$ cat config.mk
export PLATFORM = asap7
export DESIGN_NAME = zilla_adder_arbiter
export DESIGN_NICKNAME = d
export VERILOG_FILES = /design/src/rtl/zilla_pkg.sv /design/src/rtl/cla_adder_8bit.sv /design/src/rtl/zilla_rr_arbiter.sv /design/src/rtl/zilla_adder_arbiter.sv
export SDC_FILE = /design/constraint.sdc
export NUM_CORES = 1
export LEC_CHECK = 0
export BUFFER_PORTS_ARGS = -buffer_cell BUFx2_ASAP7_75t_R
export CAP_MARGIN = 10
export CORE_AREA = 1 1 7.9 8.1
export CORNER = BC
export CTS_CLUSTER_DIAMETER = 15
export DETAILED_ROUTE_END_ITERATION = 12
export DIE_AREA = 0 0 8.9 9.1
export HOLD_SLACK_MARGIN = 12.0
export PLACE_DENSITY = 0.87
export SETUP_SLACK_MARGIN = 5.0
export SYNTH_ARGS = -nofsm -noshare
export SYNTH_HDL_FRONTEND = slang
export SYNTH_HIERARCHICAL = 1
export SYNTH_MINIMUM_KEEP_SIZE = 0
export SYNTH_SLANG_ARGS = --single-unit
$ cat constraint.sdc
# times in ps, capacitances in fF
create_clock -name clk -period 1410 [get_ports clk]
set_input_delay 352.5 -clock clk [delete_from_list [all_inputs] [get_ports clk]]
set_output_delay 352.5 -clock clk [all_outputs]
set_load 2 [all_outputs]
$ cat src/rtl/zilla_pkg.sv
`default_nettype none
// ============================================================================
//  Module      : zilla_pkg
//  Description : Shared definitions for the zilla adder arbiter slice.
//                Adder width, response-slot state encoding and a reusable
//                round-robin pick function for fabric arbiters of up to
//                eight requesters.
//  Revision    : 1.0 - initial release
// ============================================================================
package zilla_pkg;

    localparam int ADDER_W  = 8;
    localparam int RR_MAX   = 8;   // widest arbiter rr_pick can serve
    localparam int RR_IDX_W = 3;   // clog2(RR_MAX)

    // Response slot: EMPTY means rsp_valid=0, FULL means rsp_valid=1.
    typedef enum logic [0:0] {
        EMPTY = 1'b0,
        FULL  = 1'b1
    } slot_state_t;

    typedef struct packed {
        logic                found;
        logic [RR_IDX_W-1:0] idx;
    } rr_pick_t;

    // Returns the first set bit of valid scanning ptr, ptr+1, ... wrapping
    // at num. Bits of valid at or above num are ignored. ptr must be < num.
    function automatic rr_pick_t rr_pick(
        input logic [RR_MAX-1:0]   valid,
        input logic [RR_IDX_W-1:0] ptr,
        input logic [RR_IDX_W:0]   num
    );
        rr_pick_t            r;
        logic [RR_IDX_W:0]   k;
        r = '0;
        for (int i = 0; i < RR_MAX; i++) begin
            // ptr < num and i < num, so one conditional subtract wraps.
            k = {1'b0, ptr} + (RR_IDX_W+1)'(i);
            if (k >= num) begin
                k = k - num;
            end
            if (((RR_IDX_W+1)'(i) < num) && !r.found && valid[k[RR_IDX_W-1:0]]) begin
                r.found = 1'b1;
                r.idx   = k[RR_IDX_W-1:0];
            end
        end
        return r;
    endfunction

endpackage
`default_nettype wire

$ cat src/rtl/cla_adder_8bit.sv
`default_nettype none
// ============================================================================
//  Module      : cla_adder_8bit
//  Description : 8-bit carry-lookahead adder built from two 4-bit lookahead
//                groups. No carry-in, no carry-out: sum = (ain + bin) mod 256.
//  Ports       : ain [7:0] in, bin [7:0] in, sum [7:0] out
//  Revision    : 1.0 - initial release
// ============================================================================
module cla_adder_8bit (
    input  logic [7:0] ain,
    input  logic [7:0] bin,
    output logic [7:0] sum
);

    logic [7:0] w_g;
    logic [7:0] w_p;
    logic [7:0] w_c;

    assign w_g = ain & bin;
    assign w_p = ain ^ bin;

    assign w_c[0] = 1'b0;

    // Group generate of the low nibble is the carry into the high nibble.
    assign w_c[4] = w_g[3]
                  | (w_p[3] & w_g[2])
                  | (w_p[3] & w_p[2] & w_g[1])
                  | (w_p[3] & w_p[2] & w_p[1] & w_g[0]);

    for (genvar b = 0; b < 2; b++) begin : g_blk
        localparam int c_L = 4 * b;
        assign w_c[c_L+1] = w_g[c_L]
                          | (w_p[c_L] & w_c[c_L]);
        assign w_c[c_L+2] = w_g[c_L+1]
                          | (w_p[c_L+1] & w_g[c_L])
                          | (w_p[c_L+1] & w_p[c_L] & w_c[c_L]);
        assign w_c[c_L+3] = w_g[c_L+2]
                          | (w_p[c_L+2] & w_g[c_L+1])
                          | (w_p[c_L+2] & w_p[c_L+1] & w_g[c_L])
                          | (w_p[c_L+2] & w_p[c_L+1] & w_p[c_L] & w_c[c_L]);
    end

    assign sum = w_p ^ w_c;

endmodule
`default_nettype wire

$ cat src/rtl/zilla_rr_arbiter.sv
`default_nettype none
// ============================================================================
//  Module      : zilla_rr_arbiter
//  Description : Round-robin arbiter: priority pointer register plus one-hot
//                grant. The pointer moves to winner+1 (wrapping at NUM_REQ-1)
//                on every grant and holds otherwise.
//  Ports       : clk, rst        clock, synchronous active-high reset
//                req_valid  in   per-requester request
//                can_accept in   downstream slot can take a result this cycle
//                grant      out  one-hot grant, all zero when nothing granted
//                grant_id   out  index of the winner (valid when grant_any)
//                grant_any  out  a grant is issued this cycle
//  Revision    : 1.0 - initial release
// ============================================================================
module zilla_rr_arbiter
    import zilla_pkg::*;
#(
    parameter int NUM_REQ = 4,
    parameter int ID_W    = 2
) (
    input  logic               clk,
    input  logic               rst,
    input  logic [NUM_REQ-1:0] req_valid,
    input  logic               can_accept,
    output logic [NUM_REQ-1:0] grant,
    output logic [ID_W-1:0]    grant_id,
    output logic               grant_any
);

    logic [ID_W-1:0]     r_ptr;
    logic [RR_MAX-1:0]   w_valid_ext;
    logic [RR_IDX_W-1:0] w_ptr_ext;
    rr_pick_t            w_pick;

    always_comb begin
        w_valid_ext                = '0;
        w_valid_ext[NUM_REQ-1:0]   = req_valid;
        w_ptr_ext                  = '0;
        w_ptr_ext[ID_W-1:0]        = r_ptr;
    end

    assign w_pick    = rr_pick(w_valid_ext, w_ptr_ext, (RR_IDX_W+1)'(NUM_REQ));
    assign grant_id  = w_pick.idx[ID_W-1:0];
    assign grant_any = w_pick.found & can_accept;

    always_comb begin
        grant = '0;
        if (grant_any) begin
            grant[grant_id] = 1'b1;
        end
    end

    always_ff @(posedge clk) begin
        if (rst) begin
            r_ptr <= '0;
        end else if (grant_any) begin
            // Explicit wrap so non-power-of-2 NUM_REQ never reaches an
            // index that has no port.
            if (grant_id == ID_W'(NUM_REQ - 1)) begin
                r_ptr <= '0;
            end else begin
                r_ptr <= grant_id + 1'b1;
            end
        end
    end

endmodule
`default_nettype wire

$ cat src/rtl/zilla_adder_arbiter.sv
`default_nettype none
// ============================================================================
//  Module      : zilla_adder_arbiter
//  Description : Shares one 8-bit carry-lookahead adder between NUM_REQ
//                requesters. Round-robin valid/ready arbitration feeds a
//                single registered response slot tagged with requester ID
//                and a locally derived carry-out.
//  Ports       : clk, rst        clock, synchronous active-high reset
//                req_valid  in   [NUM_REQ]    per-requester request
//                req_ain    in   [NUM_REQ*8]  operand A, requester i at [8i+:8]
//                req_bin    in   [NUM_REQ*8]  operand B, same packing
//                req_ready  out  [NUM_REQ]    one-hot grant
//                rsp_valid  out               response slot holds a result
//                rsp_ready  in                consumer takes the response
//                rsp_sum    out  [8]          (A+B) mod 256
//                rsp_cout   out               carry out of bit 7
//                rsp_id     out  [ID_W]       requester that produced it
//  Revision    : 1.0 - initial release
// ============================================================================
module zilla_adder_arbiter
    import zilla_pkg::*;
#(
    parameter int NUM_REQ = 4,
    parameter int ID_W    = 2
) (
    input  logic                       clk,
    input  logic                       rst,
    input  logic [NUM_REQ-1:0]         req_valid,
    input  logic [NUM_REQ*ADDER_W-1:0] req_ain,
    input  logic [NUM_REQ*ADDER_W-1:0] req_bin,
    output logic [NUM_REQ-1:0]         req_ready,
    output logic                       rsp_valid,
    input  logic                       rsp_ready,
    output logic [ADDER_W-1:0]         rsp_sum,
    output logic                       rsp_cout,
    output logic [ID_W-1:0]            rsp_id
);

    slot_state_t         r_state;
    logic [ADDER_W-1:0]  r_sum;
    logic                r_cout;
    logic [ID_W-1:0]     r_id;

    logic                w_can_accept;
    logic [ID_W-1:0]     w_grant_id;
    logic                w_grant_any;
    logic [ADDER_W-1:0]  w_a;
    logic [ADDER_W-1:0]  w_b;
    logic [ADDER_W-1:0]  w_sum;
    logic                w_cout;

    // Slot frees up either because it is empty or because the consumer
    // drains it this very cycle (pass-through). Reset blocks all grants.
    assign w_can_accept = ~rst & ((r_state == EMPTY) | rsp_ready);

    zilla_rr_arbiter #(
        .NUM_REQ (NUM_REQ),
        .ID_W    (ID_W)
    ) u_arb (
        .clk        (clk),
        .rst        (rst),
        .req_valid  (req_valid),
        .can_accept (w_can_accept),
        .grant      (req_ready),
        .grant_id   (w_grant_id),
        .grant_any  (w_grant_any)
    );

    assign w_a = req_ain[w_grant_id*ADDER_W +: ADDER_W];
    assign w_b = req_bin[w_grant_id*ADDER_W +: ADDER_W];

    cla_adder_8bit u_adder (
        .ain (w_a),
        .bin (w_b),
        .sum (w_sum)
    );

    // The adder has no carry-out; recover it from the top operand bits and
    // the top sum bit (a carry into bit 7 flips s7 relative to a7^b7).
    assign w_cout = (w_a[ADDER_W-1] & w_b[ADDER_W-1])
                  | ((w_a[ADDER_W-1] | w_b[ADDER_W-1]) & ~w_sum[ADDER_W-1]);

    always_ff @(posedge clk) begin
        if (rst) begin
            r_state <= EMPTY;
            r_sum   <= '0;
            r_cout  <= 1'b0;
            r_id    <= '0;
        end else if (w_grant_any) begin
            r_state <= FULL;
            r_sum   <= w_sum;
            r_cout  <= w_cout;
            r_id    <= w_grant_id;
        end else if (rsp_ready) begin
            // Drained with nothing new: payload holds its last value.
            r_state <= EMPTY;
        end
    end

    assign rsp_valid = (r_state == FULL);
    assign rsp_sum   = r_sum;
    assign rsp_cout  = r_cout;
    assign rsp_id    = r_id;

endmodule
`default_nettype wire

==> key figures <==
Run status
  • Status: finished, final reports clean

Placement
  • Count of placed standard cells including taps: 351
  • PortBufs: 86
  • Detailed placement HPWL: approximately 430 µm
  • Final Wtd Congestion: roughly 0.54

STA
  • Setup-failing EPs final: 0
  • Clk_skew: roughly 2.4 ps
  • Slew at the pin with the worst max-slew slack: approximately 110 ps
  • Worst max-slew margin expressed relative to the limit: approximately 67%
  • Final hold violation count: 0
  • Crit path time final: about 860 ps
  • Max-slew violation count: 0
  • Setup repair after global routing missed its margin: false
  • Highest attainable clock frequency: between 1000 and 1500 MHz
  • Setup TNS: 0 ps
  • Share of the clock period used by the worst path: around three fifths

Routing
  • Sum of M4 wire segment lengths after detailed routing: approximately 66 µm
  • Router iterations before antenna repair: 2
  • M3 wire length: a little over 200 µm
  • Detailed Route Iter0 Violations: roughly 40
  • Final ANT Viol Nets: 0
  • Detail-routed net length per standard cell: ~1.3 µm
  • Post-DR vias/cell: ~5.8
  • Residual DRC: 0
  • Total routed wire length on the M2 layer: ~170 µm
  • Number of vias after detailed routing: about 2100
  • Routed WL: 479 µm

Global route
  • Overall routing resource usage: under 10%
  • Total congestion overflow after global routing: 0
  • Largest net degree at the start of global routing: 41
  • Global-route wire length before repair: 809 µm
  • Number of global-route vias before repair: 2069

Logic synthesis
  • Gate count of the mapped netlist: approximately 230
  • Register bit count reported by yosys: 14
  • Average size of a mapped cell: 0.108 µm²
  • Sequential-to-total area share from yosys stat: 16.7%
  • Total number of yosys warnings: 34
  • Most used DFF post-synth: DFFHQNx1_ASAP7_75t_R
  • Post-synthesis instance area: 24.5 µm²
  • Synth cell types: 33
  • Post-synth ARST share: 0%
  • Post-Synthesis Net Count: 300

CTS
  • Later-pin clock latency in the skew report: between 30 and 40 ps
  • Clock Root Buffer: BUFx2_ASAP7_75t_R
  • # clock sinks: 14
  • CTS tree: built
  • CTS H-tree lvls: 1
  • Resize count post-CTS: 0
  • Number of buffers inserted during clock tree synthesis: 3
  • Clock-pin slew on the worst setup and hold paths: around 19 ps
  • Clock Tree Buf Depth: 2
  • Post-CTS Setup Inserts: 0
  • Hold bufs inserted after CTS: 0

Worst setup path
  • Worst Path Required: between 1000 and 1500 ps
  • Launching element type of the critical path: input pin
  • Class of the most critical setup path: input pin to output port
  • CP Capture Type: output port
  • Data arrival, critical path: between 500 and 600 ps
  • Biggest fanout along the worst timing path: 40

Floorplanning
  • Die area: around 81 µm²
  • IO Count: 87
  • Std-Cell Rows: 26
  • Area of the core: between 40 and 50 µm²
  • Die W: between 8 and 9 µm
  • Initial cell density of the core: 50.8%
  • Die Y: 9.10 µm

Cells and area
  • Area overhead of the layout relative to synthesis: 28.0%
  • Register cell area after layout: a little over 4 µm²
  • Utilization of the core after routing: ~65%
  • Most frequent standard cell in the layout excluding fill and tap cells: BUFx2_ASAP7_75t_R
  • Final net count: roughly 380
  • Most frequent cells in the layout: BUFx2_ASAP7_75t_R (89), AND2x2_ASAP7_75t_R (38), AO21x1_ASAP7_75t_R (33), INVx1_ASAP7_75t_R (29), OA21x2_ASAP7_75t_R (15)
  • Total of fill cells in the finished design: 297
  • Area used by multi-input combinational logic: between 15 and 20 µm²
  • Inserted Diodes: 0
  • Fraction of layout instances using a drive strength above 1: 65.3%
  • Number of cells in the finished layout apart from fillers: about 360

Flow run
  • Number of maximum-capacitance violations: 0

Pwr
  • Leakage power total: 20.1 nW
  • Largest vdd supply drop: 0.632 mV
  • P per Cell Area: approximately 3100 nW/µm²

Hold path
  • Type of the tightest min-delay check: flip-flop to flip-flop
-- cells by family (layout without fill, tap and decap cells) --
logic type / count (synthesis) / count (layout) / synth area share (%)
AOI/OAI and AO/OA: 75 / 75 / 33.5
and+or+nand+nor: 75 / 75 / 27.7
buffers and inverters: 46 / 123 / 11.4
DFF: 14 / 14 / 16.7
xor gates and xnor gates: 10 / 10 / 6.62
adders and majority gates: 6 / 6 / 4.11
-- critical path: stages --
cell and delay [ps]:
BUFx2_ASAP7_75t_R 14, INVx2_ASAP7_75t_R 7, OA211x2_ASAP7_75t_R 25, OA22x2_ASAP7_75t_R 46, NOR2x1_ASAP7_75t_R 21, AND2x2_ASAP7_75t_R 19, BUFx2_ASAP7_75t_R 14
-- area by class of cell --
type,count,share of cell area (%)
Sequential cell,14,13.0
Clock buffer,4,1.07
Tap cell,52,4.85
Multi-Input combinational cell,166,56.2
Inverter,33,4.80
Timing Repair Buffer,86,20.0
-- synth_stat cells (2+ instances only) --
master	count	area, µm²
XOR2x2_ASAP7_75t_R	5	0.802
BUFx4f_ASAP7_75t_R	2	0.233
AND3x1_ASAP7_75t_R	3	0.262
AO21x1_ASAP7_75t_R	33	2.89
AO32x1_ASAP7_75t_R	2	0.233
AND2x2_ASAP7_75t_R	38	3.32
AOI211x1_ASAP7_75t_R	2	0.350
BUFx6f_ASAP7_75t_R	3	0.437
INVx2_ASAP7_75t_R	4	0.233
INVx1_ASAP7_75t_R	29	1.27
BUFx2_ASAP7_75t_R	6	0.437
MAJx2_ASAP7_75t_R	3	0.394
OA211x2_ASAP7_75t_R	13	1.52
OR2x2_ASAP7_75t_R	14	1.22
DFFHQNx1_ASAP7_75t_R	14	4.08
AO211x2_ASAP7_75t_R	2	0.467
AO21x2_ASAP7_75t_R	2	0.204
NAND2x1_ASAP7_75t_R	11	0.962
NOR2x2_ASAP7_75t_R	2	0.292
OA22x2_ASAP7_75t_R	2	0.292
NOR2x1_ASAP7_75t_R	4	0.350
OA21x2_ASAP7_75t_R	15	1.53
FAx1_ASAP7_75t_R	3	0.612
BUFx3_ASAP7_75t_R	2	0.175
XNOR2x2_ASAP7_75t_R	4	0.642
-- final timing paths --
check	cells after the start	endpoint	from	slack, ps
max	7	req_ready[0]	req_valid[1]	552
min	1	rsp_sum[7]	rsp_sum[7]	43
max reg2reg	17	rsp_cout	u_arb/r_ptr[1]	960
min reg2reg	1	rsp_sum[7]	rsp_sum[7]	43
-- per-layer routing --
layer / share of wire, % / track usage [%] / vias up
M7: 0 / 0 / -
M6: 0 / 0 / 0
M5: 7.7 / 3.71 / 0
M4: 14 / 4.47 / 45
M3: 43 / 14.1 / 124
M2: 35 / 15.1 / 994
M1: - / - / 890
-- metrics by stage --
stage	total power [mW]	hold slack [ps]	instance area, µm²	setup WS [ps]
finish	0.0967	42.8	31.3	552
global route	0.100	45.2	31.3	544
CTS	0.0973	42.7	31.3	551
detailed placement	0.0883	42.4	31.0	550
global placement	0.0875	42.3	31.0	553
floorplan	0.0799	40.2	24.5	614
-- where the power goes --
part / switching (mW) / internal [mW] / total [mW]
combinational: 0.0278 / 0.0387 / 0.0665
clock: 0.00486 / 0.00457 / 0.00944
sequential: 0.00171 / 0.0190 / 0.0207
total: 0.0344 / 0.0623 / 0.0967
-- state kept, by name, summed over array words and instances, names as in the netlist --
| name | count |
|---|---|
| rsp_cout | 1 |
| rsp_id | 2 |
| rsp_sum | 8 |
| rsp_valid | 1 |
| u_arb/r_ptr | 2 |
Note: power is estimated with default switching activity, not from simulation.
